[src/rtl/bus_arbiter.sv]
// Three-requester round-robin bus arbiter with a bounded tenure.
// Each grant latches the winner's A/B source codes and drives them onto the bus enables.
module bus_arbiter #(
  parameter int HOLD_MAX = 8
) (
  input  logic       clock,
  input  logic       reset,
  input  logic [2:0] req,
  input  logic [2:0] a_sel0,
  input  logic [2:0] a_sel1,
  input  logic [2:0] a_sel2,
  input  logic [2:0] b_sel0,
  input  logic [2:0] b_sel1,
  input  logic [2:0] b_sel2,
  output logic [2:0] gnt,
  output logic [2:0] abus_en,
  output logic [2:0] bbus_en,
  output logic       busy,
  output logic       sel_err,
  output logic [1:0] state_o
);

  // Handshake: req[i] is a level request; requester i owns the bus exactly
  // while gnt[i]=1. Dropping req[i] ends the tenure at the next edge; no
  // other requester can take the bus until the TURN/IDLE gap has elapsed.

  typedef enum logic [1:0] {
    IDLE  = 2'd0,
    GRANT = 2'd1,
    TURN  = 2'd2
  } state_t;

  localparam logic [7:0] CNT_LAST = 8'(HOLD_MAX - 1);

  state_t     state_q, state_d;
  logic [1:0] ptr_q, ptr_d;
  logic [1:0] g_q, g_d;
  logic [7:0] cnt_q, cnt_d;
  logic [2:0] gnt_q, gnt_d;
  logic [2:0] abus_q, abus_d;
  logic [2:0] bbus_q, bbus_d;
  logic       sel_err_q, sel_err_d;

  logic [1:0] win;
  logic [2:0] idx;
  logic       found;
  logic [2:0] a_raw, b_raw, a_fix, b_fix;
  logic       a_bad, b_bad;
  logic       owner_req;

  // First set request at or above ptr, wrapping modulo 3.
  always_comb begin
    win   = 2'd0;
    found = 1'b0;
    idx   = 3'd0;
    for (int k = 0; k < 3; k++) begin
      idx = {1'b0, ptr_q} + 3'(k);
      if (idx >= 3'd3) idx = idx - 3'd3;
      if (!found && req[idx[1:0]]) begin
        found = 1'b1;
        win   = idx[1:0];
      end
    end
  end

  always_comb begin
    a_raw = a_sel0;
    b_raw = b_sel0;
    case (win)
      2'd1:    begin a_raw = a_sel1; b_raw = b_sel1; end
      2'd2:    begin a_raw = a_sel2; b_raw = b_sel2; end
      default: begin a_raw = a_sel0; b_raw = b_sel0; end
    endcase
  end

  // A code 5 and B codes 1-3 name no legal source on that bus.
  assign a_bad = (a_raw == 3'd5);
  assign b_bad = (b_raw == 3'd1) || (b_raw == 3'd2) || (b_raw == 3'd3);
  assign a_fix = a_bad ? 3'd0 : a_raw;
  assign b_fix = b_bad ? 3'd0 : b_raw;

  assign owner_req = |(req & gnt_q);

  always_comb begin
    state_d   = state_q;
    ptr_d     = ptr_q;
    g_d       = g_q;
    cnt_d     = cnt_q;
    gnt_d     = gnt_q;
    abus_d    = abus_q;
    bbus_d    = bbus_q;
    sel_err_d = 1'b0;
    case (state_q)
      IDLE: begin
        gnt_d  = 3'd0;
        abus_d = 3'd0;
        bbus_d = 3'd0;
        cnt_d  = 8'd0;
        if (|req) begin
          state_d   = GRANT;
          g_d       = win;
          gnt_d     = 3'b001 << win;
          abus_d    = a_fix;
          bbus_d    = b_fix;
          sel_err_d = a_bad | b_bad;
        end
      end
      GRANT: begin
        cnt_d = cnt_q + 8'd1;
        if (!owner_req || (cnt_q == CNT_LAST)) begin
          state_d = TURN;
          gnt_d   = 3'd0;
          abus_d  = 3'd0;
          bbus_d  = 3'd0;
          ptr_d   = (g_q == 2'd2) ? 2'd0 : g_q + 2'd1;
        end
      end
      TURN: begin
        state_d = IDLE;
        gnt_d   = 3'd0;
        abus_d  = 3'd0;
        bbus_d  = 3'd0;
      end
      default: begin
        state_d = IDLE;
        gnt_d   = 3'd0;
        abus_d  = 3'd0;
        bbus_d  = 3'd0;
      end
    endcase
  end

  always_ff @(posedge clock or posedge reset) begin
    if (reset) begin
      state_q   <= IDLE;
      ptr_q     <= 2'd0;
      g_q       <= 2'd0;
      cnt_q     <= 8'd0;
      gnt_q     <= 3'd0;
      abus_q    <= 3'd0;
      bbus_q    <= 3'd0;
      sel_err_q <= 1'b0;
    end else begin
      state_q   <= state_d;
      ptr_q     <= ptr_d;
      g_q       <= g_d;
      cnt_q     <= cnt_d;
      gnt_q     <= gnt_d;
      abus_q    <= abus_d;
      bbus_q    <= bbus_d;
      sel_err_q <= sel_err_d;
    end
  end

  assign gnt     = gnt_q;
  assign abus_en = abus_q;
  assign bbus_en = bbus_q;
  assign sel_err = sel_err_q;
  assign busy    = (state_q != IDLE);
  assign state_o = state_q;

endmodule
[config.mk]
export PLATFORM = ihp-sg13g2
export DESIGN_NAME = bus_arbiter
export DESIGN_NICKNAME = d
export VERILOG_FILES = /design/src/rtl/bus_arbiter.sv
export SDC_FILE = /design/constraint.sdc
export NUM_CORES = 1
export LEC_CHECK = 0
export ABC_AREA = 1
export BUFFER_PORTS_ARGS = -buffer_cell sg13g2_buf_2
export CAP_MARGIN = 15
export CORE_MARGIN = 25
export CORE_UTILIZATION = 58
export CTS_CLUSTER_SIZE = 7
export DETAILED_ROUTE_END_ITERATION = 10
export PLACE_DENSITY = 0.86
export SKIP_CTS_REPAIR_TIMING = 1
export SLEW_MARGIN = 20
export SYNTH_ARGS = -nofsm -noshare
export SYNTH_HDL_FRONTEND = slang
export SYNTH_SLANG_ARGS = --single-unit
[constraint.sdc]
create_clock -name clock -period 2 [get_ports clock]
set_input_delay 0.1 -clock clock [delete_from_list [all_inputs] [get_ports clock]]
set_output_delay 0.1 -clock clock [all_outputs]
set_load 0.005 [all_outputs]
==> impl_metrics.yaml, run 1 <==
status:
  outcome: "finished, final reports clean"
synthesis:
  synth_top_area_cell: "dfrbpq_1"
  synth.most_common_cell: "nand2_1"
  synthSimpleGateAreaFrac_pct: 37.8
  synth_fp_nets: 217
  syn-mean-instance-area_um2: 13.1
  ys_top_cells_by_area: "dfrbpq_1 46%, nand2_1 13%, o21ai_1 6.4%, nor2_1 5.7%, inv_1 5.3%"
  synth_cells: 194
  muxShareOfSynthArea_pct: 0
  synthFlopType: "dfrbpq_1"
  synth-seq-area-share_pct: 46.2
  synth_top_area_share_pct: 46.2
  synth-compound-area-share_pct: 9.27
  synth_area_um2: 2550
  synthXorXnorAreaFrac_pct: 0.570
  synth.yosys.warnings: 1
  synth-seq-cells: 24
  synthTopCellsByCount: "47 x nand2_1, 25 x inv_1, 24 x dfrbpq_1"
  ys_types: 18
  synth_comb_area_leader: "simple AND/OR/NAND/NOR gates"
global_route:
  grt_usage_pct: 5.26
  gr-usage-metal4_pct: 0
  grt.overflow.total: 0
  grt_pass1_vias: 1304
  grt_util_metal3_pct: 8.92
  grt_busiest_layer: "Metal2"
  grt_max_degree: 9
  metal2_usage_pct: 12.5
  antenna_found_initial: 0
  grt_pass1_wl_um: 7920
pwr:
  p_seq_share_pct: 50.3
  powerDensity_nw_per_um2: 625
  leakagePower_nw: 90.6
  irDropWorstVdd_uv: 9410
  intPower_w: 0.00118
  p_switching_w: 0.000648
  combPwrFrac_pct: 41.9
  clock_power_share_pct: 7.8
  p_sw_share_pct: 35.5
routing:
  drc_errors: 0
  drt-pass1-iter-count: 4
  ant_nets: 0
  via_per_inst: 5.45
  vias: 1287
  wl_per_cell_um: 21.6
  postRouteWirelength_um: 5090
  dr.first_iter.drc_count: 104
critical_path:
  path_cells: "inv_2, nand2_1, nor2b_1, nor2_1, nand2_1, nand3_1, nand2_1, nor2_2, nand2_2, nor2b_2, nand2b_1, nand2_2, o21ai_1"
  worstPathRequired_ns: 2.08
  slowest_stage: "dfrbpq_1"
  crit_type: "reg -> reg"
  max_stage_delay_ns: 0.26
  cp-end-kind: "flop"
  startpoint_type: "flop"
  arrival_ns: 1.53
  worstPathMaxFanout: 6
  worst_path_most_repeated_cell: "nand2_1"
die:
  taps: 0
  core_area_um2: 4230
  die-area_um2: 13500
  die_w_um: 116
  start_util_pct: 60.2
  ioPinCount: 36
  die_height_um: 116
  rows: 17
placed_design:
  dp_hpwl_um: 4280
  gp_congestion: 0.510
  io_buffers: 35
finish:
  nFillCells: 235
  layout-drive-gt1-share_pct: 23.7
  final_util_pct: 69.2
  area_growth_pct: 14.8
  diodes: 0
  final_nets: 261
clock_tree:
  cts.reportedPaths.clkPinSlew_ns: 0.07
  cts_buffer_depth: 2
  clk_latency_ns: 0.20
  cts.sinks: 24
  tritoncts: "done"
  numCtsBuffers: 5
  cts-root-buf: "buf_2"
  h-tree-depth: 2
timing:
  relSlewSlack_pct: 88.4
  final_hold_viol_count: 0
  clock.fmax_ghz: 0.686
  setup_violations: 0
  worstMarginPinSlew_ns: 0.290
  min_period_ns: 1.46
  period_share_pct: 72.9
  timing.final.max_slew_violations: 0
  drv_fanout: 0
  rsz0062_at_grt: "no"
  tns_ns: 0
  clock_skew_ns: 0.00764
run:
  drv_cap: 0
hold_path:
  min_path_type: "in -> async"
[final cells by class]
cell class,instances,area [um2],area share [%]
inverters,27,151,5.15
multi-input cells,142,1210,41.5
repair buffers,38,339,11.6
clock buffers,5,45.4,1.55
flip-flops and latches,24,1180,40.2
[registers in the layout, summed over array words and instances, names as in the netlist]
register and cells:
abus_en 3, g_q 2, state_o 2, gnt 3, sel_err 1, ptr_q 2, cnt_q 8, bbus_en 3
[kinds of logic (layout without fill, tap and decap cells)]
kind of cell	after synthesis	in the layout
xor gates and xnor gates	1	1
and+or+nand+nor	115	115
buffers and inverters	28	70
AOI/OAI and AO/OA	26	26
DFF	24	24
[critical path: cells and delay by family (launching register included)]
family / cells / cell delay, ns
buffers and inverters: 1 / 0.07
DFF: 1 / 0.26
and+or+nand+nor: 11 / 0.92
AOI/OAI and AO/OA: 1 / 0.09
[routing by layer]
| metal | up-vias | wire [um] |
|---|---|---|
| Metal1 | 714 | - |
| Metal3 | 14 | 2390 |
| Metal2 | 559 | 2640 |
| Metal5 | - | 0 |
| Metal4 | 0 | 57 |
[worst paths after layout]
| kind | to | cells after the start | slack (ns) | from |
|---|---|---|---|---|
| min in group clock | bbus_en[0] | 4 | 0.21 | b_sel0[0] |
| min reg2reg | abus_en[0] | 2 | 0.30 | abus_en[0] |
| max | bbus_en[0] | 13 | 0.54 | ptr_q[0] |
| max reg2reg | bbus_en[0] | 13 | 0.54 | ptr_q[0] |
| max in group asynchronous | cnt_q[4] | 3 | 1.54 | reset |
| min | g_q[1] | 2 | 0.18 | reset |
[placed cells by master, fill, tap and decap left out, drive strengths merged]
cell type | Yosys | final
dfrbpq | 24 | 24
nor2 | 27 | 27
nand2 | 50 | 50
xor2 | 1 | 1
nand2b | 2 | 2
and2 | 1 | 1
buf | 1 | 43
inv | 27 | 27
o21ai | 18 | 18
a21oi | 8 | 8
nand3 | 14 | 14
nor2b | 13 | 13
nor3 | 8 | 8
[stage by stage]
stage / power [W] / cell area (um2) / worst slack, ns / instances / hold slack (ns)
floorplan: 0.00146 / 2550 / 0.754 / 194 / 0.255
global placement: 0.00167 / 2880 / 0.591 / 231 / 0.279
detailed placement: 0.00169 / 2880 / 0.558 / 231 / 0.285
CTS: 0.00183 / 2920 / 0.550 / 236 / 0.174
global route: 0.00195 / 2920 / 0.399 / 236 / 0.174
finish: 0.00183 / 2920 / 0.543 / 236 / 0.177
[power by group through the flow]
stage | Sequential [W] | Clock [W] | Combinational (W)
after detailed placement | 0.000929 | 0 | 0.000765
after global placement | 0.000927 | 0 | 0.000745
after floorplan | 0.000920 | 0 | 0.000545
after CTS | 0.000918 | 0.000146 | 0.000765
after global routing | 0.000928 | 0.000159 | 0.000868
final | 0.000919 | 0.000143 | 0.000765
No activity file was read; power rests on OpenSTA's default activity.
==> run 2, diff against run 1 <==
--- a/config.mk
+++ b/config.mk
@@ -5,14 +5,14 @@
 export SDC_FILE = /design/constraint.sdc
 export NUM_CORES = 1
 export LEC_CHECK = 0
-export ABC_AREA = 1
+export ABC_AREA = 0
 export BUFFER_PORTS_ARGS = -buffer_cell sg13g2_buf_2
 export CAP_MARGIN = 15
 export CORE_MARGIN = 25
-export CORE_UTILIZATION = 58
+export CORE_UTILIZATION = 48
 export CTS_CLUSTER_SIZE = 7
 export DETAILED_ROUTE_END_ITERATION = 10
-export PLACE_DENSITY = 0.86
+export PLACE_DENSITY = 0.77
 export SKIP_CTS_REPAIR_TIMING = 1
 export SLEW_MARGIN = 20
 export SYNTH_ARGS = -nofsm -noshare
==> constraint.sdc (replaced) <==
create_clock -name clock -period 1.3 [get_ports clock]
set_input_delay 0.065 -clock clock [delete_from_list [all_inputs] [get_ports clock]]
set_output_delay 0.065 -clock clock [all_outputs]
set_load 0.005 [all_outputs]
==> impl_metrics.yaml, run 2 <==
status:
  outcome: "finished, final reports clean"
global_route:
  grt_pass1_wl_um: 8650
  gr-usage-metal4_pct: 0
  grt_pass1_vias: 1352
  antenna_found_initial: 0
  grt_max_degree: 9
  metal2_usage_pct: 13.5
  grt_util_metal3_pct: 8.54
  grt_usage_pct: 5.37
  grt_busiest_layer: "Metal2"
  grt.overflow.total: 0
finish:
  regMostFlops: "cnt_q"
  final_util_pct: 58.9
  final_nets: 222
  diodes: 0
  final_cell_mix: "35 x buf_2, 26 x o21ai_1, 24 x dfrbpq_1"
  final_common_cell: "buf_2"
  layout-drive-gt1-share_pct: 22.8
  area_growth_pct: 16.8
  largest_reg_flops: 8
  nFillCells: 266
placed_design:
  dp_hpwl_um: 4390
  io_buffers: 35
  gp_congestion: 0.575
timing:
  final_hold_viol_count: 0
  relSlewSlack_pct: 86.8
  clock.fmax_ghz: 0.844
  min_period_ns: 1.18
  tns_ns: 0
  clock_skew_ns: 0.00208
  worstMarginPinSlew_ns: 0.330
  timing.final.max_slew_violations: 0
  drv_fanout: 0
  period_share_pct: 91.1
  rsz0062_at_grt: "no"
  hold_ws_ns: 0.171
  setup_violations: 0
critical_path:
  worstPathMaxFanout: 8
  startpoint_type: "flop"
  crit_type: "reg -> reg"
  rr_startpoint: "state_o[0]"
  arrival_ns: 1.26
  worstPathRequired_ns: 1.37
  critPathLaunch: "state_o[0]"
  cp-end-kind: "flop"
synthesis:
  synth.most_common_cell: "o21ai_1"
  synth_top_area_share_pct: 48.9
  synth-seq-cells: 24
  synth_area_um2: 2400
  syn-mean-instance-area_um2: 15.8
  ys_top_cells_by_area: "dfrbpq_1 49%, o21ai_1 9.8%, a21o_1 6.9%, and2_1 4.5%, nand2_1 4.2%"
  synth-seq-area-share_pct: 48.9
  synthFlopType: "dfrbpq_1"
  synthTopCellsByCount: "26 x o21ai_1, 24 x dfrbpq_1, 14 x nand2_1"
  synth_fp_nets: 175
  synth.yosys.warnings: 1
  ys_types: 30
  synth_cells: 152
  synth_top_area_cell: "dfrbpq_1"
pwr:
  leakagePower_nw: 136
  irDropWorstVdd_uv: 5430
  total_power_w: 0.00240
  powerDensity_nw_per_um2: 856
clock_tree:
  clk_latency_ns: 0.19
  cts_buffer_depth: 2
  h-tree-depth: 2
  cts-root-buf: "buf_4"
  numCtsBuffers: 5
  cts.sinks: 24
  tritoncts: "done"
  cts.reportedPaths.clkPinSlew_ns: 0.04
routing:
  drc_errors: 0
  drt-pass1-iter-count: 4
  via_per_inst: 6.59
  dr.first_iter.drc_count: 156
  postRouteWirelength_um: 5360
  wl_per_cell_um: 27.2
  ant_nets: 0
  vias: 1298
die:
  start_util_pct: 50.4
  taps: 0
  die-area_um2: 14600
  rows: 18
  core_area_um2: 4770
  ioPinCount: 36
  die_w_um: 121
  die_height_um: 121
hold_path:
  hold_path.startpoint: "req[2]"
  min_path_type: "in -> reg"
run:
  drv_cap: 0
run 2: cell count changes in the layout (fill, tap and decap cells not counted), sizes merged, moves of 9 or more:
cell	delta
nand2	-36
nor2	-22
inv	-19
a21o	+13
and2	+11
nor2b	-10
nand4	+9
run 2: final cells by class:
| class | count | area (um2) | area share [%] |
|---|---|---|---|
| Sequential cell | 24 | 1180 | 41.9 |
| Multi-Input combinational cell | 116 | 1130 | 40.3 |
| Timing Repair Buffer | 44 | 383 | 13.6 |
| Clock buffer | 5 | 72.6 | 2.59 |
| Inverter | 8 | 43.5 | 1.55 |
run 2: routing by layer:
metal   up-vias  routed length (um)
Metal5        -                   0
Metal4        0                 161
Metal3       34                2400
Metal2      615                2790
Metal1      649                   -
run 2: critical path, stage by stage (launching register included):
cell      delay [ns]
dfrbpq_1        0.24
inv_1           0.09
nand2_1         0.17
a21oi_1         0.24
and4_1          0.23
a21o_1          0.09
run 2: cells by family after synthesis:
group / synth area share (%)
flops: 48.9
buf+inv: 4.08
compound gates: 19.9
simple gates: 26.4
xor+xnor: 0.604
run 2: final timing paths:
check	end	slack [ns]	cells past startpoint
hold / removal	g_q[1]	0.17	4
hold reg to reg	abus_en[2]	0.30	2
max in group asynchronous	ptr_q[1]	0.83	3
min in group asynchronous	gnt[1]	0.18	2
setup / recovery	gnt[1]	0.12	5
setup reg to reg	gnt[1]	0.12	5
run 2: power by group:
group / internal, W / switching [W] / total [W]
Clock: 0.000142 / 0.000149 / 0.000291
Sequential: 0.00130 / 0.000118 / 0.00142
Combinational: 0.000313 / 0.000379 / 0.000693
Total: 0.00175 / 0.000646 / 0.00240
run 2: per-stage QoR:
step	std cells	cell area, um2	setup slack, ns
finish	197	2810	0.115
global route	197	2810	0.0113
CTS	197	2800	0.132
detailed placement	192	2730	0.139
global placement	192	2730	0.192
floorplan	152	2400	0.277
==> run 3, diff against run 2 <==
--- a/config.mk
+++ b/config.mk
@@ -9,10 +9,10 @@
 export BUFFER_PORTS_ARGS = -buffer_cell sg13g2_buf_2
 export CAP_MARGIN = 15
 export CORE_MARGIN = 25
-export CORE_UTILIZATION = 48
+export CORE_UTILIZATION = 53
 export CTS_CLUSTER_SIZE = 7
 export DETAILED_ROUTE_END_ITERATION = 10
-export PLACE_DENSITY = 0.77
+export PLACE_DENSITY = 0.8
 export SKIP_CTS_REPAIR_TIMING = 1
 export SLEW_MARGIN = 20
 export SYNTH_ARGS = -nofsm -noshare
==> constraint.sdc (replaced) <==
create_clock -name clock -period 1.2 [get_ports clock]
set_input_delay 0.06 -clock clock [delete_from_list [all_inputs] [get_ports clock]]
set_output_delay 0.06 -clock clock [all_outputs]
set_load 0.005 [all_outputs]
==> impl_metrics.yaml, run 3 (synthesis results as in run 2) <==
global_route:
  grt_usage_pct: 5.40
  grt.overflow.total: 0
  grt_pass1_vias: 1266
  antenna_found_initial: 0
  grt_max_degree: 9
  grt_pass1_wl_um: 8330
routing:
  drc_errors: 0
  wl_per_cell_um: 26.8
  via_per_inst: 6.48
  wl_metal2_um: 2800
  wl_metal4_um: 315
  postRouteWirelength_um: 5420
  metal3_length_um: 2300
  ant_nets: 0
  vias: 1308
  highest_layer: "Metal4"
  drt-pass1-iter-count: 4
  dr.first_iter.drc_count: 110
critical_path:
  worstPathRequired_ns: 1.29
  arrival_ns: 1.20
  slowest_stage: "or4_1"
  worstPathMaxFanout: 5
  startpoint_type: "flop"
  path_buf_inv: 0
  cp-end-kind: "flop"
  crit_family: "simple AND/OR/NAND/NOR gates"
  crit_type: "reg -> reg"
  max_stage_delay_ns: 0.23
  path_cells: "or4_1, nor3_2, a21oi_1, or2_1, nor3_1, a21o_1"
die:
  die-area_um2: 13800
  core_area_um2: 4290
  taps: 0
  die_height_um: 117
  rows: 17
  die_w_um: 117
  start_util_pct: 56.0
  ioPinCount: 36
timing:
  period_share_pct: 92.8
  final_hold_viol_count: 0
  setup_violations: 0
  worstMarginPinSlew_ns: 0.302
  drv_fanout: 0
  timing.final.max_slew_violations: 0
  hold_ws_ns: 0.153
  relSlewSlack_pct: 88.0
  rsz0062_at_grt: "no"
  tns_ns: 0
  setup_ws_ns: 0.0869
  clock_skew_ns: 0.00456
  min_period_ns: 1.11
  clock.fmax_ghz: 0.898
pwr:
  leakagePower_nw: 107
  irDropWorstVdd_uv: 17100
  total_power_w: 0.00255
  powerDensity_nw_per_um2: 900
clock_tree:
  clk_latency_ns: 0.20
  cts.sinks: 24
  tritoncts: "done"
  h-tree-depth: 2
  cts.reportedPaths.clkPinSlew_ns: 0.07
  cts_buffer_depth: 2
  numCtsBuffers: 5
  cts-root-buf: "buf_2"
finish:
  regMostFlops: "cnt_q"
  final_util_pct: 66.2
  final_cell_mix: "41 x buf_2, 26 x o21ai_1, 21 x dfrbpq_1"
  largest_reg_flops: 8
  area_growth_pct: 18.1
  final_nets: 227
  final_common_cell: "buf_2"
  layout-drive-gt1-share_pct: 25.7
  diodes: 0
  nFillCells: 215
  seqCellArea_um2: 1180
  multi_input_area_um2: 1150
run:
  drv_cap: 0
placed_design:
  gp_congestion: 0.578
  dp_hpwl_um: 4390
  dp_slack_ns: 0.0556
  io_buffers: 35
status:
  outcome: "finished, final reports clean"
hold_path:
  min_path_type: "in -> reg"
## run 3: report_power, final
group / switching [W] / total [W] / internal, W
sequential: 0.000109 / 0.00151 / 0.00141
combinational: 0.000435 / 0.000795 / 0.000360
clock: 0.000159 / 0.000243 / 0.0000835
## run 3: stage by stage
step	cells	area [um2]
after global routing	202	2840
final	202	2840
after CTS	201	2810
after detailed placement	196	2760
after floorplan	152	2400
after global placement	196	2760
## run 3: worst min-delay path, stage by stage
cell and delay, ns:
buf_2 0.09, o21ai_1 0.05, nor2_1 0.05, a21o_1 0.08
## run 3: layout make-up
cell class              instances  share of cell area (%)
clock buffers                   5                    1.60
inverters                       8                    1.53
repair buffers                 49                    14.8
flip-flops and latches         24                    41.6
multi-input cells             116                    40.4
## run 3: path summary, 6_finish.rpt
path                              endpoint  slack (ns)  cells after the start        from
max in group asynchronous         cnt_q[3]        0.72                      3       reset
worst min register to register  abus_en[1]        0.30                      2  abus_en[1]
min in group asynchronous         cnt_q[5]        0.20                      2       reset
worst max-delay path              ptr_q[0]        0.09                      6    cnt_q[7]
worst min-delay path                gnt[2]        0.15                      4      req[2]
worst max register to register    ptr_q[0]        0.09                      6    cnt_q[7]
## run 3: routing by layer
metal	vias to the layer above	track usage, %
Metal1	659	-
Metal2	590	13.9
Metal3	59	8.31
Metal4	0	0.0673
Metal5	-	0
